===== config.mk =====
export PLATFORM = ihp-sg13g2
export DESIGN_NAME = flog_special_result_encoder
export DESIGN_NICKNAME = d
export VERILOG_FILES = /design/src/rtl/flog_pkg.sv /design/src/rtl/flog_result_mux.sv /design/src/rtl/flog_special_result_encoder.sv
export SDC_FILE = /design/constraint.sdc
export NUM_CORES = 1
export LEC_CHECK = 0
export ABC_AREA = 1
export BUFFER_PORTS_ARGS = -buffer_cell sg13g2_buf_2
export CAP_MARGIN = 40
export CORE_AREA = 18 18 113 116
export DETAILED_ROUTE_END_ITERATION = 10
export DIE_AREA = 0 0 131 134
export PLACE_DENSITY_LB_ADDON = 0.08
export SLEW_MARGIN = 20
export SYNTH_ARGS = -nofsm -noshare
export SYNTH_HDL_FRONTEND = slang
export SYNTH_SLANG_ARGS = --single-unit

===== constraint.sdc =====
create_clock -name clk_i -period 0.9 [get_ports clk_i]
set_input_delay 0.045 -clock clk_i [delete_from_list [all_inputs] [get_ports clk_i]]
set_output_delay 0.045 -clock clk_i [all_outputs]
set_load 0.01 [all_outputs]

===== src/rtl/flog_pkg.sv =====
// Shared constants, flag indices and result payload for the bfloat16 FLOG unit.
package flog_pkg;

  localparam int unsigned EXP_W  = 8;
  localparam int unsigned MAN_W  = 7;
  localparam int unsigned FLAG_W = 5;
  localparam int unsigned RES_W  = 1 + EXP_W + MAN_W;

  localparam logic [RES_W-1:0] QNAN       = RES_W'(16'h7fc0);
  localparam logic [RES_W-1:0] PLUS_INF   = RES_W'(16'h7f80);
  localparam logic [RES_W-1:0] MINUS_INF  = RES_W'(16'hff80);
  localparam logic [RES_W-1:0] PLUS_ZERO  = RES_W'(16'h0000);
  localparam logic [RES_W-1:0] MINUS_ZERO = RES_W'(16'h8000);

  // fflags ordering {NV,DZ,OF,UF,NX}
  localparam int unsigned FLAG_NV = 4;
  localparam int unsigned FLAG_DZ = 3;
  localparam int unsigned FLAG_OF = 2;
  localparam int unsigned FLAG_UF = 1;
  localparam int unsigned FLAG_NX = 0;

  typedef struct packed {
    logic              sign;
    logic [EXP_W-1:0]  exp;
    logic [MAN_W-1:0]  man;
    logic [FLAG_W-1:0] fflags;
    logic              special;
  } flog_result_t;

  typedef enum logic [1:0] {
    ST_EMPTY = 2'd0,
    ST_ONE   = 2'd1,
    ST_FULL  = 2'd2
  } buf_state_e;

  // One-hot flag vector for a single exception bit.
  function automatic logic [FLAG_W-1:0] flag_bit(input int unsigned idx);
    return FLAG_W'(1) << idx;
  endfunction

  // Build a result payload from a raw bfloat16 encoding.
  function automatic flog_result_t make_result(input logic [RES_W-1:0]  bits,
                                               input logic [FLAG_W-1:0] flags,
                                               input logic              special);
    flog_result_t r;
    r.sign    = bits[RES_W-1];
    r.exp     = bits[RES_W-2 -: EXP_W];
    r.man     = bits[MAN_W-1:0];
    r.fflags  = flags;
    r.special = special;
    return r;
  endfunction

endpackage


===== src/rtl/flog_result_mux.sv =====
// Priority encoder selecting the special-case or normal-path FLOG result.
module flog_result_mux
  import flog_pkg::*;
(
  input  logic             s_op_i,
  input  logic             is_inf_i,
  input  logic             is_nan_i,
  input  logic             is_snan_i,
  input  logic             is_zero_i,
  input  logic             s_norm_i,
  input  logic [EXP_W-1:0] exp_norm_i,
  input  logic [MAN_W-1:0] man_norm_i,
  input  logic             nx_norm_i,
  output flog_result_t     res_o
);

  // Special classes resolve in fixed priority; contradictory flags are legal.
  always_comb begin
    res_o = make_result(PLUS_ZERO, '0, 1'b0);
    if (is_snan_i) begin
      res_o = make_result(QNAN, flag_bit(FLAG_NV), 1'b1);
    end else if (is_nan_i) begin
      res_o = make_result(QNAN, '0, 1'b1);
    end else if (is_zero_i) begin
      res_o = make_result(MINUS_INF, flag_bit(FLAG_DZ), 1'b1);
    end else if (s_op_i) begin
      res_o = make_result(QNAN, flag_bit(FLAG_NV), 1'b1);
    end else if (is_inf_i) begin
      res_o = make_result(PLUS_INF, '0, 1'b1);
    end else begin
      res_o.sign    = s_norm_i;
      res_o.exp     = exp_norm_i;
      res_o.man     = man_norm_i;
      res_o.fflags  = nx_norm_i ? flag_bit(FLAG_NX) : '0;
      res_o.special = 1'b0;
    end
  end

endmodule


===== src/rtl/flog_special_result_encoder.sv =====
// FLOG result encoder with registered valid/ready output and 2-entry skid buffer.
module flog_special_result_encoder
  import flog_pkg::*;
(
  input  logic              clk_i,
  input  logic              rst_ni,
  input  logic              in_valid_i,
  output logic              in_ready_o,
  input  logic              s_op_i,
  input  logic              is_inf_i,
  input  logic              is_nan_i,
  input  logic              is_snan_i,
  input  logic              is_zero_i,
  input  logic              s_norm_i,
  input  logic [EXP_W-1:0]  exp_norm_i,
  input  logic [MAN_W-1:0]  man_norm_i,
  input  logic              nx_norm_i,
  output logic              out_valid_o,
  input  logic              out_ready_i,
  output logic              s_res_o,
  output logic [EXP_W-1:0]  exp_res_o,
  output logic [MAN_W-1:0]  man_res_o,
  output logic [FLAG_W-1:0] fflags_o,
  output logic              special_o,
  input  logic              clr_flags_i,
  output logic [FLAG_W-1:0] fflags_acc_o
);

  buf_state_e        state_q;
  flog_result_t      out_q;
  flog_result_t      skid_q;
  logic              out_valid_q;
  logic              in_ready_q;
  logic [FLAG_W-1:0] acc_q;
  flog_result_t      mux_res;
  logic              accept;
  logic              drain;

  flog_result_mux u_mux (
    .s_op_i     (s_op_i),
    .is_inf_i   (is_inf_i),
    .is_nan_i   (is_nan_i),
    .is_snan_i  (is_snan_i),
    .is_zero_i  (is_zero_i),
    .s_norm_i   (s_norm_i),
    .exp_norm_i (exp_norm_i),
    .man_norm_i (man_norm_i),
    .nx_norm_i  (nx_norm_i),
    .res_o      (mux_res)
  );

  // Handshake qualifiers; ready comes from a flop so out_ready_i never reaches it.
  assign accept = in_valid_i & in_ready_q;
  assign drain  = out_valid_q & out_ready_i;

  // Buffer control, output/skid registers and sticky flag accumulation.
  always_ff @(posedge clk_i or negedge rst_ni) begin
    if (!rst_ni) begin
      state_q     <= ST_EMPTY;
      out_q       <= '0;
      skid_q      <= '0;
      out_valid_q <= 1'b0;
      in_ready_q  <= 1'b1;
      acc_q       <= '0;
    end else begin
      acc_q <= (clr_flags_i ? '0 : acc_q) | (drain ? out_q.fflags : '0);
      case (state_q)
        ST_EMPTY: begin
          if (accept) begin
            out_q       <= mux_res;
            out_valid_q <= 1'b1;
            state_q     <= ST_ONE;
          end
        end
        ST_ONE: begin
          if (accept && !drain) begin
            skid_q     <= mux_res;
            in_ready_q <= 1'b0;
            state_q    <= ST_FULL;
          end else if (accept && drain) begin
            out_q <= mux_res;
          end else if (drain) begin
            out_valid_q <= 1'b0;
            state_q     <= ST_EMPTY;
          end
        end
        ST_FULL: begin
          if (drain) begin
            out_q      <= skid_q;
            in_ready_q <= 1'b1;
            state_q    <= ST_ONE;
          end
        end
        default: begin
          out_valid_q <= 1'b0;
          in_ready_q  <= 1'b1;
          state_q     <= ST_EMPTY;
        end
      endcase
    end
  end

  assign in_ready_o   = in_ready_q;
  assign out_valid_o  = out_valid_q;
  assign s_res_o      = out_q.sign;
  assign exp_res_o    = out_q.exp;
  assign man_res_o    = out_q.man;
  assign fflags_o     = out_q.fflags;
  assign special_o    = out_q.special;
  assign fflags_acc_o = acc_q;

endmodule

===== ihp-sg13g2_excerpts/config.mk =====
# Excerpt of ihp-sg13g2/config.mk
# A value set with ?= is a default, which the design's own settings replace.
export DONT_USE_CELLS += \
sg13g2_lgcp_1 \
sg13g2_sighold \
sg13g2_slgcp_1 \
sg13g2_dfrbp_2
export CORE_MARGIN ?= 17.5
export PLACE_DENSITY ?= 0.65
export MIN_ROUTING_LAYER    ?= Metal2
export MAX_ROUTING_LAYER    ?= Metal5

===== ihp-sg13g2_excerpts/tech.lef =====
# Excerpt of ihp-sg13g2/lef/sg13g2_tech.lef
LAYER Metal1
  TYPE ROUTING ;
  DIRECTION HORIZONTAL ;
  PITCH 0.42 ;
  WIDTH 0.16 ;
END Metal1
LAYER Metal2
  TYPE ROUTING ;
  DIRECTION VERTICAL ;
  PITCH 0.48 ;
  WIDTH 0.20 ;
END Metal2
LAYER Metal3
  TYPE ROUTING ;
  DIRECTION HORIZONTAL ;
  PITCH 0.42 ;
  WIDTH 0.20 ;
END Metal3
LAYER Metal4
  TYPE ROUTING ;
  DIRECTION VERTICAL ;
  PITCH 0.48 ;
  WIDTH 0.20 ;
END Metal4
LAYER Metal5
  TYPE ROUTING ;
  DIRECTION HORIZONTAL ;
  PITCH 0.42 ;
  WIDTH 0.20 ;
END Metal5
# Excerpt of ihp-sg13g2/lef/sg13g2_stdcell.lef
SITE CoreSite
  CLASS CORE ;
  SIZE 0.48 BY 3.78 ;
END CoreSite

===== ihp-sg13g2_excerpts/setRC.tcl =====
# Excerpt of ihp-sg13g2/setRC.tcl
# kohm/um and pF/um, for estimates until the routed wires are extracted.
set_layer_rc -layer Metal2 -resistance 2.53519E-03 -capacitance 1.69121E-04
set_layer_rc -layer Metal3 -resistance 1.54329E-03 -capacitance 1.82832E-04
set_layer_rc -layer Metal4 -resistance 6.31424E-04 -capacitance 1.66454E-04
set_layer_rc -layer Metal5 -resistance 6.84051E-04 -capacitance 8.57431E-05
set_wire_rc -signal -resistance 2.07259E-03 -capacitance 1.73072E-04
set_wire_rc -clock -resistance 2.48603E-03 -capacitance 1.44812E-04

===== ihp-sg13g2_excerpts/cells.lib =====
/* Excerpt of the cell library that the flow read, with its values unchanged. It holds, for a
   selection of cell families, the type with the most instances after synthesis of the first run.
   Some cells of the worst setup path after layout of the first run are included. Delay tables are
   given for some arcs of that path. Where several tables fit an arc's edges, the slowest sets its
   delay; tables that set no delay on this path are left out. The other tables are samples, cut to
   their first index points. Other cells, attributes and tables are omitted. */
/* ihp-sg13g2/lib/sg13g2_stdcell_typ_1p20V_25C.lib */
library (sg13g2_stdcell_typ_1p20V_25C) {
  delay_model : table_lookup;
  capacitive_load_unit (1,pf);
  leakage_power_unit : "1pW";
  time_unit : "1ns";
  voltage_unit : "1V";
  nom_temperature : 25;
  nom_voltage : 1.2;
  operating_conditions (sg13g2_stdcell_typ_1p20V_25C) {
    process : 1;
    temperature : 25;
    voltage : 1.2;
  }
  power_lut_template (POWER_7x7ds1) {
    variable_1 : input_transition_time;
    variable_2 : total_output_net_capacitance;
  }
  lu_table_template (TIMING_DELAY_7x7ds1) {
    variable_1 : input_net_transition;
    variable_2 : total_output_net_capacitance;
  }
  power_lut_template (passive_POWER_7x1ds1) {
    variable_1 : input_transition_time;
  }
  cell (sg13g2_a21oi_1) {
    area : 9.072;
    pin (Y) {
      direction : "output";
      function : "!((A1*A2)+B1)";
      timing () {
        related_pin : "B1";
        timing_sense : negative_unate;
        timing_type : combinational;
        when : "(A1 * !A2)";
        cell_fall (TIMING_DELAY_7x7ds1) {
          index_1 ("0.0186, 0.0966, 0.174, 0.3294, 0.6408, 1.263, 2.5074");
          index_2 ("0.001, 0.0234, 0.039, 0.0648, 0.108, 0.18, 0.3");
          values ( \
            "0.0222611, 0.0743531, 0.10908, 0.166455, 0.262454, 0.422416, 0.68893", \
            "0.0440485, 0.120523, 0.158282, 0.216673, 0.31273, 0.47274, 0.739557", \
            "0.0556424, 0.155019, 0.199287, 0.263072, 0.361697, 0.521813, 0.78804", \
            "0.0705636, 0.206756, 0.263456, 0.340963, 0.451861, 0.618426, 0.885465", \
            "0.0902977, 0.282609, 0.35997, 0.462048, 0.600134, 0.793414, 1.07854", \
            "0.11463, 0.387467, 0.498386, 0.638619, 0.826027, 1.07259, 1.41312", \
            "0.142128, 0.521548, 0.682962, 0.887897, 1.14802, 1.48885, 1.93339" \
          );
        }
      }
    }
    pin (A1) {
      direction : "input";
      capacitance : 0.00301392;
    }
    pin (A2) {
      direction : "input";
      capacitance : 0.00304949;
    }
    pin (B1) {
      direction : "input";
      capacitance : 0.00287829;
    }
  }
  cell (sg13g2_buf_4) {
    area : 14.5152;
    pin (X) {
      direction : "output";
      function : "A";
      timing () {
        related_pin : "A";
        timing_sense : positive_unate;
        timing_type : combinational;
        cell_fall (TIMING_DELAY_7x7ds1) {
          index_1 ("0.0186, 0.0966, 0.174, 0.3294, 0.6408, 1.263, 2.5074");
          index_2 ("0.001, 0.0936, 0.156, 0.2592, 0.432, 0.72, 1.2");
          values ( \
            "0.0624446, 0.126646, 0.162059, 0.219971, 0.3164, 0.47678, 0.744084", \
            "0.0998451, 0.165055, 0.200625, 0.258456, 0.354944, 0.515315, 0.782426", \
            "0.124525, 0.191821, 0.227359, 0.285247, 0.381483, 0.541902, 0.809068", \
            "0.159644, 0.231784, 0.267445, 0.325087, 0.421314, 0.581694, 0.848629", \
            "0.206049, 0.287523, 0.324136, 0.381138, 0.476863, 0.636349, 0.903047", \
            "0.260422, 0.356317, 0.393672, 0.451581, 0.546171, 0.704788, 0.970741", \
            "0.316414, 0.433542, 0.476436, 0.536923, 0.632485, 0.792146, 1.05667" \
          );
        }
      }
    }
    pin (A) {
      direction : "input";
      capacitance : 0.00370215;
    }
  }
  cell (sg13g2_dfrbpq_1) {
    area : 48.9888;
    cell_leakage_power : 510.516;
    pin (Q) {
      direction : "output";
      function : "IQ";
    }
    pin (CLK) {
      direction : "input";
      capacitance : 0.00276968;
      internal_power () {
        rise_power (passive_POWER_7x1ds1) {
          index_1 ("0.0186, 0.0966, 0.174");
          values ( \
            "0.0110468, 0.0106605, 0.0106869" \
          );
        }
      }
    }
    pin (D) {
      direction : "input";
      capacitance : 0.00141962;
    }
    pin (RESET_B) {
      direction : "input";
      capacitance : 0.00508666;
    }
    ff (IQ,IQN) {
      clear : "RESET_B'";
      clocked_on : "CLK";
      next_state : "D";
    }
  }
  cell (sg13g2_inv_1) {
    area : 5.4432;
    cell_leakage_power : 63.0032;
    pin (Y) {
      direction : "output";
      function : "!(A)";
    }
    pin (A) {
      direction : "input";
      capacitance : 0.00286745;
    }
  }
  cell (sg13g2_inv_2) {
    area : 7.2576;
    pin (Y) {
      direction : "output";
      function : "!(A)";
      timing () {
        related_pin : "A";
        timing_sense : negative_unate;
        timing_type : combinational;
        cell_rise (TIMING_DELAY_7x7ds1) {
          index_1 ("0.0186, 0.0966, 0.174, 0.3294, 0.6408, 1.263, 2.5074");
          index_2 ("0.001, 0.0468, 0.078, 0.1296, 0.216, 0.36, 0.6");
          values ( \
            "0.0178818, 0.0843021, 0.127549, 0.198992, 0.318416, 0.517816, 0.849262", \
            "0.0336635, 0.126716, 0.171697, 0.243441, 0.362913, 0.562381, 0.893961", \
            "0.0413265, 0.160105, 0.210484, 0.285225, 0.40538, 0.604393, 0.936297", \
            "0.0504743, 0.212087, 0.275556, 0.362528, 0.490817, 0.692684, 1.02415", \
            "0.0607632, 0.287058, 0.372857, 0.486796, 0.641531, 0.862875, 1.20346", \
            "0.0707555, 0.383972, 0.507, 0.661913, 0.86813, 1.14253, 1.5285", \
            "0.0768273, 0.504002, 0.678295, 0.903117, 1.18919, 1.56176, 2.05379" \
          );
        }
      }
    }
    pin (A) {
      direction : "input";
      capacitance : 0.00567488;
    }
  }
  cell (sg13g2_nand2_1) {
    area : 7.2576;
    cell_leakage_power : 81.2456;
    pin (Y) {
      direction : "output";
      function : "!(A*B)";
      internal_power () {
        related_pin : "B";
        rise_power (POWER_7x7ds1) {
          index_1 ("0.0186, 0.0966");
          index_2 ("0.001, 0.0234, 0.039");
          values ( \
            "0.00191815, 0.00206323, 0.00203896", \
            "0.00176814, 0.00192937, 0.00193448" \
          );
        }
      }
    }
    pin (A) {
      direction : "input";
      capacitance : 0.00288593;
    }
    pin (B) {
      direction : "input";
      capacitance : 0.00297812;
    }
  }
  cell (sg13g2_nor2_1) {
    area : 7.2576;
    cell_leakage_power : 82.9235;
    pin (Y) {
      direction : "output";
      function : "!(A+B)";
    }
    pin (A) {
      direction : "input";
      capacitance : 0.00304068;
    }
    pin (B) {
      direction : "input";
      capacitance : 0.00291906;
    }
  }
}

Cells and area after synthesis of the first run, for the excerpt's cell types.
Cells by type: nand2_1 (count 74, total area 537.1 µm²); dfrbpq_1 (count 47, total area 2302.5 µm²); nor2_1 (count 33, total area 239.5 µm²); inv_1 (count 33, total area 179.6 µm²); a21oi_1 (count 19, total area 172.4 µm²); inv_2 (count 3, total area 21.8 µm²); buf_4 (count 1, total area 14.5 µm²); other types (16) (count 86, total area 805.4 µm²); total (count 296, total area 4272.8 µm²).

Slew, load and delay along the final worst setup path of the first run. With extracted wires. A load is pins plus wire; the timer also models wire resistance, so a delay can differ from the table's value at that load.

Path kind: register to register. Launch clock arrival: 0.2294 ns.

Arc by arc: dfrbpq_1 (timing arc CLK -> Q, edge in and out rise -> fall, input wire delay 0.0000 ns, input transition 0.0472 ns, fanout 1, load 0.0072 pF, cell delay 0.1832 ns); inv_2 (timing arc A -> Y, edge in and out fall -> rise, input wire delay 0.0001 ns, input transition 0.0313 ns, fanout 2, load 0.0098 pF, cell delay 0.0340 ns); nand2_2 (timing arc A -> Y, edge in and out rise -> fall, input wire delay 0.0001 ns, input transition 0.0285 ns, fanout 3, load 0.0174 pF, cell delay 0.0673 ns); inv_2 (timing arc A -> Y, edge in and out fall -> rise, input wire delay 0.0002 ns, input transition 0.0626 ns, fanout 2, load 0.0087 pF, cell delay 0.0404 ns); nand3_1 (timing arc B -> Y, edge in and out rise -> fall, input wire delay 0.0001 ns, input transition 0.0320 ns, fanout 1, load 0.0070 pF, cell delay 0.0946 ns); buf_4 (timing arc A -> X, edge in and out fall -> fall, input wire delay 0.0001 ns, input transition 0.0842 ns, fanout 3, load 0.0327 pF, cell delay 0.1159 ns); buf_8 (timing arc A -> X, edge in and out fall -> fall, input wire delay 0.0005 ns, input transition 0.0399 ns, fanout 3, load 0.0343 pF, cell delay 0.0848 ns); buf_8 (timing arc A -> X, edge in and out fall -> fall, input wire delay 0.0004 ns, input transition 0.0282 ns, fanout 5, load 0.0272 pF, cell delay 0.0768 ns); nor3_2 (timing arc A -> Y, edge in and out fall -> rise, input wire delay 0.0002 ns, input transition 0.0254 ns, fanout 1, load 0.0052 pF, cell delay 0.0906 ns); a21oi_1 (timing arc B1 -> Y, edge in and out rise -> fall, input wire delay 0.0000 ns, input transition 0.0800 ns, fanout 1, load 0.0040 pF, cell delay 0.0489 ns).

Arrival time: 1.0676 ns. Required time: 1.0112 ns. Path slack: -0.0564 ns.

==> summary.txt, run 1 <==
Final layout
  • Final non-filler cell total: about 420
  • Area growth syn-to-layout: 42.1%
  • Most common cell after layout, fill and taps aside: nand2_1
  • Commonest cells after routing, fill and taps aside: nand2_1 (60), buf_2 (59), dfrbpq_1 (45)
  • Final instance area: approximately 6100 um2
  • Antenna Cells: 0
  • Share of layout cells above drive strength 1: 0.379
  • Final nets: around 440

STA
  • Hold_ws: 0.0136 ns
  • Final setup viols: 31
  • Final cycle utilization of the critical path: 1.06
  • Relative slew slack: 0.911
  • Worst Slack Setup Final: -0.0564 ns
  • Sum Neg Setup Slack: -0.681 ns
  • Achievable Freq: approximately 1000 MHz
  • RSZ-0062 raised after global routing: true
  • Max-fanout violation count: 0
  • Fin crit period: 0.956 ns
  • Clk_skew: 0.00590 ns
  • Max Slew Vio Count: 0
  • Worst slew pin tran: roughly 0.22 ns
  • Fin. Hold Viols: 0

Detailed routing
  • Via count: around 2,200
  • Post-route ant nets: 0
  • Routed WL: approximately 8.7 mm
  • DR pass1 iterations: 4
  • Wire per inst: approximately 21 um
  • DR iter-0 viols: between 90 and 100
  • DR vias/cell: between 5 and 6
  • Number of remaining DRC errors: 0

Floorplan
  • Total core area: around 9000 um2
  • Number of I/O pins: between 50 and 60
  • Tap cells: 0
  • FP Rows: 25
  • Die area: roughly 18,000 um2
  • Width of the die: ~130 um
  • Die Y: between 100 and 150 um
  • Initial Utilization: 0.478

CTS
  • Total CTS buffers: 9
  • Worst-Skew Late Latency: approximately 0.23 ns
  • Clock-pin slew on the worst setup and hold paths: approximately 0.050 ns
  • Sink Count: 47
  • Htree depth: 3
  • CTS root buf: buf_4
  • Max clock buf depth: 2
  • TritonCTS clock tree: done

Synth
  • Synthesized area: approximately 4300 um2
  • Netlist cell types: 23
  • Post-Synthesis Cells: 296
  • Seq cells post-synth: 47
  • Register area share after synthesis: 0.539
  • Synthesized area per cell: between 10 and 15 um2
  • Synth Warn #: 1

Placement
  • Routability cong.: 0.500
  • Placed insts: roughly 380
  • Buffers on Ports: between 50 and 60
  • DP Wirelength: ~6.5 mm
  • Pre-CTS WS: -0.0706 ns
  • Placed cell area: a little over 5000 um2

GRT
  • Vias in the first global route: approximately 2,300
  • First-pass GRT wire length: between 10 and 15 mm
  • Tot GR Track Use: 0.0715
  • Largest net degree at the start of global routing: 9
  • Remaining global-route overflow: 0
  • Antenna violations before repair: 0

Power and ir drop
  • P_leak: 226 nW
  • PwrDens: between 1000 and 1500 nW/um2
  • Peak supply drop: around 15,000 uV

Hold path
  • Tightest Hold Check Type: in -> reg

Job
  • Maxcap violations: 0

Critical path
  • Crit path max fanout: 5
  • Worst setup EP type: flip-flop
  • Critical path class: reg -> reg
  • Worst setup SP type: flip-flop
  • Critical Path RT: 1.01 ns
  • CP arrival: about 1.1 ns

Status
  • Status: complete, but fails checks
  • Failing checks: negative setup slack
## repair_timing
action	4_1_cts	5_1_grt
endpoints found under the setup margin	33	43
pin swaps	5	17
hold buffers	3	2
setup buffers	14	5
hold endpoints to repair	3	2
resized for setup	35	46
## sequential cells by signal, indices dropped and copies added (netlist names)
| signal | flops |
|---|---|
| exp_res_o | 8 |
| special_o | 1 |
| man_res_o | 7 |
| fflags_o | 3 |
| state_q | 2 |
| s_res_o | 1 |
| in_ready_o | 1 |
| fflags_acc_o | 3 |
| out_valid_o | 1 |
| skid_q | 20 |
## cells by family after synthesis
logic type	Yosys count	share of synthesized area
and+or+nand+nor	162	0.306
buffers and inverters	53	0.0803
DFF	47	0.539
AOI/OAI and AO/OA	33	0.0730
other	1	0.00170
## final cells by class
type / instances / area (um2)
fill: 435 / 2860
multi-input combinational: 195 / 1840
clock inverter: 1 / 5.44
timing repair buffer: 117 / 1480
clock buffer: 15 / 174
inverter: 38 / 241
sequential: 47 / 2310
tie: 4 / 29.0
## cell usage after synthesis
library cell   n  area share
nand2_1       74        0.13
dfrbpq_1      47        0.54
inv_1         33       0.042
nor2_1        33       0.056
nor3_1        23       0.049
a21oi_1       19       0.040
nand3_1       16       0.034
buf_1         12       0.020
o21ai_1        9       0.019
nand4_1        7       0.018
a22oi_1        4       0.010
inv_2          3      0.0051
nor2_2         3      0.0076
buf_2          2      0.0042
inv_4          2      0.0051
nand2_2        2      0.0051
a21oi_2        1      0.0034
buf_4          1      0.0034
nand2b_1       1      0.0021
nand3b_1       1      0.0030
nor2b_1        1      0.0021
nor3_2         1      0.0038
tielo          1      0.0017
## metal layers
layer   GRT usage  routed length, um
Metal2      0.187               4700
Metal5          0                  0
Metal4          0                165
Metal3      0.110               3830
## power by group
part           internal [mW]  switching (mW)  total, mW
sequential              3.94           0.303       4.25
clock                  0.446           0.482      0.928
combinational           1.74            1.61       3.35
## worst max-delay path, stage by stage (launching register included)
cell	delay [ns]
dfrbpq_1	0.18
inv_2	0.03
nand2_2	0.07
inv_2	0.04
nand3_1	0.09
buf_4	0.12
buf_8	0.08
buf_8	0.08
nor3_2	0.09
a21oi_1	0.05
## final timing paths
| path | start | depth (start not counted) | endpoint | slack (ns) |
|---|---|---|---|---|
| max reg2reg | in_ready_o$_DFFE_PN1P_ | 9 | skid_q[17]$_DFFE_PN0P_ | -0.06 |
| max in group asynchronous | rst_ni | 2 | skid_q[15]$_DFFE_PN0P_ | 0.56 |
| min in group asynchronous | rst_ni | 1 | skid_q[9]$_DFFE_PN0P_ | 0.05 |
| min | clr_flags_i | 4 | fflags_acc_o[3]$_DFF_PN0_ | 0.01 |
| max | in_ready_o$_DFFE_PN1P_ | 9 | skid_q[17]$_DFFE_PN0P_ | -0.06 |
| min reg2reg | fflags_acc_o[3]$_DFF_PN0_ | 2 | fflags_acc_o[3]$_DFF_PN0_ | 0.29 |
## per-stage QoR
stage           util  total power, mW
6_report       0.680             8.52
5_1_grt        0.680             9.05
4_1_cts        0.640             8.09
3_5_place_dp   0.581             6.87
3_3_place_gp   0.581             6.82
2_1_floorplan      -             5.61
No activity file was read; power rests on OpenSTA's default activity.
==> inputs of run 2 (changes only) <==
--- a/config.mk
+++ b/config.mk
@@ -9,6 +9,7 @@
 export BUFFER_PORTS_ARGS = -buffer_cell sg13g2_buf_2
 export CAP_MARGIN = 40
 export CORE_AREA = 18 18 113 116
+export CTS_CLUSTER_DIAMETER = 30
 export DETAILED_ROUTE_END_ITERATION = 10
 export DIE_AREA = 0 0 131 134
 export PLACE_DENSITY_LB_ADDON = 0.08
==> constraint.sdc (replaced) <==
create_clock -name clk_i -period 0.9 [get_ports clk_i]
set_input_delay 0.09 -clock clk_i [delete_from_list [all_inputs] [get_ports clk_i]]
set_output_delay 0.09 -clock clk_i [all_outputs]
set_load 0.01 [all_outputs]
==> run 2 against run 1 <==
Effect of this change:
- the run still ends with negative setup slack unresolved
- die area unchanged
- clock skew about the same
- register-to-register slack improved by 0.02 ns
- cell count decreased by 0.48%
- sequential power about the same
- hold slack improved by 0.039 ns
- highest routed layer unchanged
- clock-buffer cell count unchanged
- flip-flop and latch count unchanged
==> summary.txt, run 2 (synthesis results as in run 1) <==
Final layout
  • Commonest cells after routing, fill and taps aside: nand2_1 (65), buf_2 (64), dfrbpq_1 (45) (was nand2_1 (60), buf_2 (59), dfrbpq_1 (45))
  • Most common cell after layout, fill and taps aside: nand2_1 (unchanged)
  • Biggest register: skid_q (unchanged)
  • Share of layout cells above drive strength 1: 0.366 (was 0.379)
  • Area growth syn-to-layout: 39.2% (was 42.1%)
  • Area occupied by multi-input gates: 1800 um2 (was 1840 um2)
  • Antenna Cells: 0 (unchanged)
  • Final nets: 437 (was 439)
  • Max reg flops: 20 (unchanged)
  • Fillers: 456 (was 435)
  • Reg area: 2310 um2 (unchanged)

Critical path
  • Worst setup EP type: flip-flop (unchanged)
  • Critical Path RT: 1.01 ns (about the same)
  • CP arrival: 1.05 ns (was 1.07 ns)
  • Worst setup SP type: flip-flop (unchanged)
  • Worst path max stage delay: 0.22 ns (was 0.18 ns)
  • Critical R2R Launch: state_q[1]$_DFFE_PN0P_ (was in_ready_o$_DFFE_PN1P_)
  • Worst path most repeated cell: inv_4
  • Critical path class: reg -> reg (unchanged)
  • CP Launch Point: state_q[1]$_DFFE_PN0P_ (was in_ready_o$_DFFE_PN1P_)
  • Slowest CP cell: dfrbpq_2 (was dfrbpq_1)
  • Crit path max fanout: 8 (was 5)
  • Critical Path, Cell by Cell: inv_4 -> buf_1 -> a21oi_2 -> nor2_2 -> inv_4 -> buf_8 -> o21ai_1 (was inv_2 -> nand2_2 -> inv_2 -> nand3_1 -> buf_4 -> buf_8 -> buf_8 -> nor3_2 -> a21oi_1)

CTS
  • Worst-Skew Late Latency: 0.23 ns (about the same)
  • Clock-pin slew on the worst setup and hold paths: 0.05 ns (about the same)
  • Total CTS buffers: 9 (unchanged)
  • Sink Count: 47 (unchanged)
  • Htree depth: 3 (unchanged)
  • Hold-fix buffers, CTS: 0 (was 3)
  • Max clock buf depth: 2 (unchanged)
  • CTS root buf: buf_4 (unchanged)
  • TritonCTS clock tree: done (unchanged)

Floorplan
  • Width of the die: 131 um (unchanged)
  • Tap cells: 0 (unchanged)
  • Total core area: 8940 um2 (unchanged)
  • Die Y: 134 um (unchanged)
  • Die area: 17,600 um2 (unchanged)
  • Number of I/O pins: 56 (unchanged)
  • Initial Utilization: 0.478 (unchanged)
  • FP Rows: 25 (unchanged)

STA
  • Final setup viols: 26 (was 31)
  • Max-fanout violation count: 0 (unchanged)
  • Max Slew Vio Count: 0 (unchanged)
  • Achievable Freq: 1060 MHz (was 1050 MHz)
  • Hold_ws: 0.0530 ns (was 0.0136 ns)
  • Fin. Hold Viols: 0 (unchanged)
  • Worst Slack Setup Final: -0.0401 ns (was -0.0564 ns)
  • Fin crit period: 0.940 ns (was 0.956 ns)
  • Relative slew slack: 0.912 (was 0.911)
  • Final cycle utilization of the critical path: 1.04 (was 1.06)
  • Worst slew pin tran: 0.220 ns (was 0.223 ns)
  • Clk_skew: 0.00606 ns (was 0.00590 ns)
  • RSZ-0062 raised after global routing: true (unchanged)

Hold path
  • Min-delay src: exp_norm_i[5] (was clr_flags_i)
  • Tightest Hold Check Type: in -> reg (unchanged)

Power and ir drop
  • Power Total: 8.45 mW (was 8.52 mW)
  • P_leak: 227 nW (was 226 nW)
  • Peak supply drop: 19,900 uV (was 14,900 uV)
  • PwrDens: 1420 nW/um2 (was 1400 nW/um2)

Detailed routing
  • Routed WL: 9.13 mm (was 8.70 mm)
  • DR iter-0 viols: 100 (was 98)
  • Via count: 2,222 (was 2,209)
  • Post-route ant nets: 0 (unchanged)
  • Number of remaining DRC errors: 0 (unchanged)
  • Wire per inst: 22.0 um (was 20.9 um)
  • DR vias/cell: 5.35 (was 5.30)
  • DR pass1 iterations: 4 (unchanged)

GRT
  • Largest net degree at the start of global routing: 9 (unchanged)
  • Remaining global-route overflow: 0 (unchanged)
  • First-pass GRT wire length: 14.1 mm (was 13.9 mm)
  • Antenna violations before repair: 0 (unchanged)
  • Vias in the first global route: 2,299 (was 2,311)
  • Tot GR Track Use: 0.0725 (was 0.0715)

Placement
  • Routability cong.: 0.501 (was 0.500)
  • Buffers on Ports: 51 (unchanged)
  • DP Wirelength: 6.56 mm (was 6.51 mm)

Job
  • Maxcap violations: 0 (unchanged)

Status
  • Status: complete, but fails checks (unchanged)
  • Failing checks: negative setup slack (unchanged)
-- run 2: area by class of cell --
cell class / instances / area share
clock buffers: 15 / 0.0293
clock inverters: 1 / 0.000915
inverters: 38 / 0.0406
multi-input cells: 195 / 0.303
flip-flops and latches: 47 / 0.388
tie cells: 4 / 0.00488
repair buffers: 115 / 0.233
-- run 2: repair_timing --
item                                   in CTS  in global routing
cloned                                      0                  0
setup endpoints to repair                  31                 42
setup buffers                              11                  9
resized for setup                          28                 41
endpoints found under the hold margin       0                  0
pin swaps                                   4                 13
-- run 2: per-layer routing --
| metal | GRT usage | up-vias | wire (um) |
|---|---|---|---|
| Metal5 | 0 | - | 0 |
| Metal2 | 0.189 | 961 | 4940 |
| Metal3 | 0.112 | 47 | 3870 |
| Metal1 | - | 1214 | - |
| Metal4 | 0 | 0 | 320 |
-- run 2: worst paths after layout --
kind / end / slack [ns] / cells after the start
worst min-delay path: skid_q[18]$_DFFE_PN0P_ / 0.05 / 3
worst min register to register: exp_res_o[1]$_DFFE_PN0P_ / 0.29 / 2
max in group asynchronous: out_valid_o$_DFFE_PN0P_ / 0.52 / 2
min in group asynchronous: man_res_o[1]$_DFFE_PN0P_ / 0.09 / 1
worst max register to register: fflags_o[4]$_DFFE_PN0P_ / -0.04 / 7
worst max-delay path: fflags_o[4]$_DFFE_PN0P_ / -0.04 / 7
-- run 2: worst max-delay path, delay by kind of cell (launching register included) --
family / cells / cell delay (ns)
AOI/OAI and AO/OA: 2 / 0.17
buffers and inverters: 4 / 0.30
DFF: 1 / 0.22
and+or+nand+nor: 1 / 0.13
-- run 2: metrics by stage --
stage	TNS, ns	util	cells	cell area (um2)	setup WS (ns)
6_report	-0.689	0.665	415	5950	-0.0401
4_1_cts	-0.446	0.626	409	5600	-0.0306
5_1_grt	-3.39	0.665	415	5950	-0.108
2_1_floorplan	-0.346	-	299	4320	-0.0363
3_5_place_dp	-1.27	0.582	382	5200	-0.0942
3_3_place_gp	-0.314	0.582	382	5200	-0.0359
-- run 2: power breakdown --
part,internal [mW],switching [mW]
Combinational,1.66,1.61
Clock,0.446,0.481
Sequential,3.94,0.304
Total,6.05,2.39
==> inputs of run 3 (changes only) <==
--- a/config.mk
+++ b/config.mk
@@ -5,13 +5,12 @@
 export SDC_FILE = /design/constraint.sdc
 export NUM_CORES = 1
 export LEC_CHECK = 0
-export ABC_AREA = 1
 export BUFFER_PORTS_ARGS = -buffer_cell sg13g2_buf_2
 export CAP_MARGIN = 40
-export CORE_AREA = 18 18 113 116
+export CORE_AREA = 18 18 111 114
 export CTS_CLUSTER_DIAMETER = 30
 export DETAILED_ROUTE_END_ITERATION = 10
-export DIE_AREA = 0 0 131 134
+export DIE_AREA = 0 0 129 132
 export PLACE_DENSITY_LB_ADDON = 0.08
 export SLEW_MARGIN = 20
 export SYNTH_ARGS = -nofsm -noshare
==> run 3 against run 2 <==
Effect of this change:
- the run still ends with negative setup slack unresolved
- synthesized cell count down 23%
- combinational power decreased by 62%
- non-clock buffer count down 5
- worst setup slack got worse by 0.028 ns
- via count down 16%
- clock power shrank 2%
- first-iteration DRC count up 15%
- fmax fell by 2.9%
- utilization down 3.7 points
- critical endpoint is now exp_res_o[4]$_DFFE_PN0P_
- largest cell class unchanged
==> summary.txt, run 3 <==
Synth
  • Post-Synthesis Cells: 227 (was 296)
  • Synthesized area: 4060 um2 (was 4270 um2)
  • Top cells by area, synth: dfrbpq_1 (57%), mux2_1 (9.8%), nand2_1 (4.3%) (was dfrbpq_1 (54%), nand2_1 (13%), nor2_1 (5.6%))
  • Cell taking the most area after synthesis: dfrbpq_1 (unchanged)
  • Register area share after synthesis: 0.567 (was 0.539)
  • Top cell type's share of synthesized area: 0.567 (was 0.539)
  • Seq cells post-synth: 47 (unchanged)
  • Synth Warn #: 1 (unchanged)
  • Synth top cells by count: dfrbpq_1 (47), inv_1 (26), nand2_1 (24) (was nand2_1 (74), dfrbpq_1 (47), inv_1 (33), nor2_1 (33), nor3_1 (23))
  • Synthesized area per cell: 17.9 um2 (was 14.4 um2)
  • Most frequent cell after synthesis: dfrbpq_1 (was nand2_1)
  • Netlist cell types: 25 (was 23)
  • Top FF cell, synth: dfrbpq_1 (unchanged)

GRT
  • Largest net degree at the start of global routing: 9 (unchanged)
  • Remaining global-route overflow: 0 (unchanged)
  • Antenna violations before repair: 0 (unchanged)
  • Tot GR Track Use: 0.0689 (was 0.0725)
  • Vias in the first global route: 2,013 (was 2,299)
  • First-pass GRT wire length: 12.9 mm (was 14.1 mm)

Power and ir drop
  • PwrDens: 1010 nW/um2 (was 1420 nW/um2)
  • P_leak: 240 nW (was 227 nW)
  • Switching share of total power: 0.199 (was 0.283)
  • Net Sw Power: 1.10 mW (was 2.39 mW)
  • Comb power frac: 0.223 (was 0.388)
  • Peak supply drop: 8890 uV (was 19,900 uV)
  • Power Total: 5.53 mW (was 8.45 mW)
  • Clock share of power: 0.165 (was 0.110)
  • Internal Power: 4.43 mW (was 6.05 mW)
  • Register share of total power: 0.612 (was 0.503)

Final layout
  • Final instance area: 5500 um2 (was 5950 um2)
  • Max reg flops: 20 (unchanged)
  • Post-layout util: 0.628 (was 0.665)
  • Area occupied by multi-input gates: 1560 um2 (was 1800 um2)
  • Antenna Cells: 0 (unchanged)
  • Share of layout cells above drive strength 1: 0.305 (was 0.366)
  • Final non-filler cell total: 341 (was 415)
  • Commonest cells after routing, fill and taps aside: buf_2 (57), dfrbpq_1 (45), buf_1 (40) (was nand2_1 (65), buf_2 (64), dfrbpq_1 (45))
  • Final nets: 363 (was 437)
  • Fillers: 461 (was 456)
  • Most common cell after layout, fill and taps aside: buf_2 (was nand2_1)
  • Reg area: 2310 um2 (unchanged)
  • Area growth syn-to-layout: 35.3% (was 39.2%)
  • Biggest register: skid_q (unchanged)

Critical path
  • Critical Path RT: 1.02 ns (was 1.01 ns)
  • Crit path max fanout: 8 (unchanged)
  • CP arrival: 1.09 ns (was 1.05 ns)
  • Critical path class: reg -> reg (unchanged)
  • Worst setup EP type: flip-flop (unchanged)
  • Worst setup SP type: flip-flop (unchanged)

CTS
  • Worst-Skew Late Latency: 0.23 ns (about the same)
  • CTS root buf: buf_4 (unchanged)
  • Sink Count: 47 (unchanged)
  • TritonCTS clock tree: done (unchanged)
  • Total CTS buffers: 9 (unchanged)
  • Clock-pin slew on the worst setup and hold paths: 0.05 ns (about the same)
  • Htree depth: 3 (unchanged)
  • Hold-fix buffers, CTS: 0 (unchanged)
  • Max clock buf depth: 2 (unchanged)

STA
  • Achievable Freq: 1030 MHz (was 1060 MHz)
  • Worst Slack Setup Final: -0.0680 ns (was -0.0401 ns)
  • Max Slew Vio Count: 0 (unchanged)
  • Fin. Hold Viols: 0 (unchanged)
  • Clk_skew: 0.00334 ns (was 0.00606 ns)
  • Max-fanout violation count: 0 (unchanged)
  • Fin crit period: 0.968 ns (was 0.940 ns)
  • Hold_ws: 0.0424 ns (was 0.0530 ns)
  • Final setup viols: 33 (was 26)
  • Worst slew pin tran: 0.231 ns (was 0.220 ns)
  • Relative slew slack: 0.908 (was 0.912)
  • Final cycle utilization of the critical path: 1.08 (was 1.04)
  • Sum Neg Setup Slack: -1.41 ns (was -0.689 ns)
  • RSZ-0062 raised after global routing: true (unchanged)

Floorplan
  • FP Rows: 25 (unchanged)
  • Initial Utilization: 0.464 (was 0.478)
  • Tap cells: 0 (unchanged)
  • Die area: 17,000 um2 (was 17,600 um2)
  • Total core area: 8750 um2 (was 8940 um2)
  • Number of I/O pins: 56 (unchanged)
  • Die Y: 132 um (was 134 um)
  • Width of the die: 129 um (was 131 um)

Detailed routing
  • Wire per inst: 23.6 um (was 22.0 um)
  • Via count: 1,863 (was 2,222)
  • Number of remaining DRC errors: 0 (unchanged)
  • DR vias/cell: 5.46 (was 5.35)
  • Routed WL: 8.06 mm (was 9.13 mm)
  • DR iter-0 viols: 115 (was 100)
  • Post-route ant nets: 0 (unchanged)
  • DR pass1 iterations: 4 (unchanged)

Hold path
  • Tightest Hold Check Type: in -> reg (unchanged)

Job
  • Maxcap violations: 0 (unchanged)

Status
  • Failing checks: negative setup slack (unchanged)
  • Status: complete, but fails checks (unchanged)

Placement
  • Pre-CTS WS: -0.0870 ns (was -0.0942 ns)
  • Placed cell area: 5020 um2 (was 5200 um2)
  • Placed insts: 322 (was 382)
  • DP Wirelength: 6.28 mm (was 6.56 mm)
  • Buffers on Ports: 51 (unchanged)
  • Routability cong.: 0.491 (was 0.501)
## run 3: changes by cell type after synthesis, moves of 14 or more
| cell | change |
|---|---|
| mux2_1 | +22 |
| nand2_1 | -50 |
| nand3_1 | -16 |
| nor2_1 | -26 |
| nor3_1 | -14 |
## run 3: what timing repair did
action | 4_1_cts | 5_1_grt
endpoints found under the setup margin | 36 | 41
setup buffers | 3 | 0
pin swaps | 13 | 2
gates resized for setup | 30 | 4
## run 3: path summary, 6_finish.rpt
path,start,end,slack (ns),cells past startpoint
min,man_norm_i[3],skid_q[9]$_DFFE_PN0P_,0.04,3
max reg2reg,state_q[1]$_DFFE_PN0P_,exp_res_o[4]$_DFFE_PN0P_,-0.07,5
min reg2reg,skid_q[4]$_DFFE_PN0P_,skid_q[4]$_DFFE_PN0P_,0.29,2
max in group asynchronous,rst_ni,skid_q[12]$_DFFE_PN0P_,0.48,2
min in group asynchronous,rst_ni,skid_q[19]$_DFFE_PN0P_,0.12,1
max,state_q[1]$_DFFE_PN0P_,exp_res_o[4]$_DFFE_PN0P_,-0.07,5
## run 3: power by group through the flow
stage / logic (mW) / registers [mW] / clock network (mW)
final: 1.23 / 3.38 / 0.910
after global placement: 1.11 / 3.42 / 0
after floorplan: 0.504 / 3.45 / 0
after detailed placement: 1.12 / 3.42 / 0
after CTS: 1.21 / 3.39 / 0.936
after global routing: 1.33 / 3.41 / 1.04
## run 3: layout make-up
class | count | share of cell area
clock buffer | 15 | 0.0317
multi-input combinational | 138 | 0.284
sequential | 47 | 0.419
timing repair buffer | 110 | 0.232
clock inverter | 1 | 0.000990
inverter | 26 | 0.0261
tie | 4 | 0.00528
## run 3: logic make-up (layout without fill, tap and decap cells)
family,after synthesis,in the layout,synth area share
muxes,22,22,0.0983
AOI/OAI and AO/OA,54,54,0.134
DFF,47,47,0.567
and+or+nand+nor,61,61,0.129
xor gates and xnor gates,1,1,0.00357
buffers and inverters,41,152,0.0666
other,1,4,0.00179
## run 3: critical path: stages (launching register included)
cell,delay (ns)
dfrbpq_2,0.20
nor2b_2,0.18
a22oi_1,0.13
buf_8,0.12
buf_16,0.08
mux2_1,0.13
## run 3: routing by layer
layer	track usage	vias up	routed length, um
Metal5	0	-	0
Metal3	0.105	10	3510
Metal4	0	0	60
Metal2	0.178	837	4490
Metal1	-	1016	-
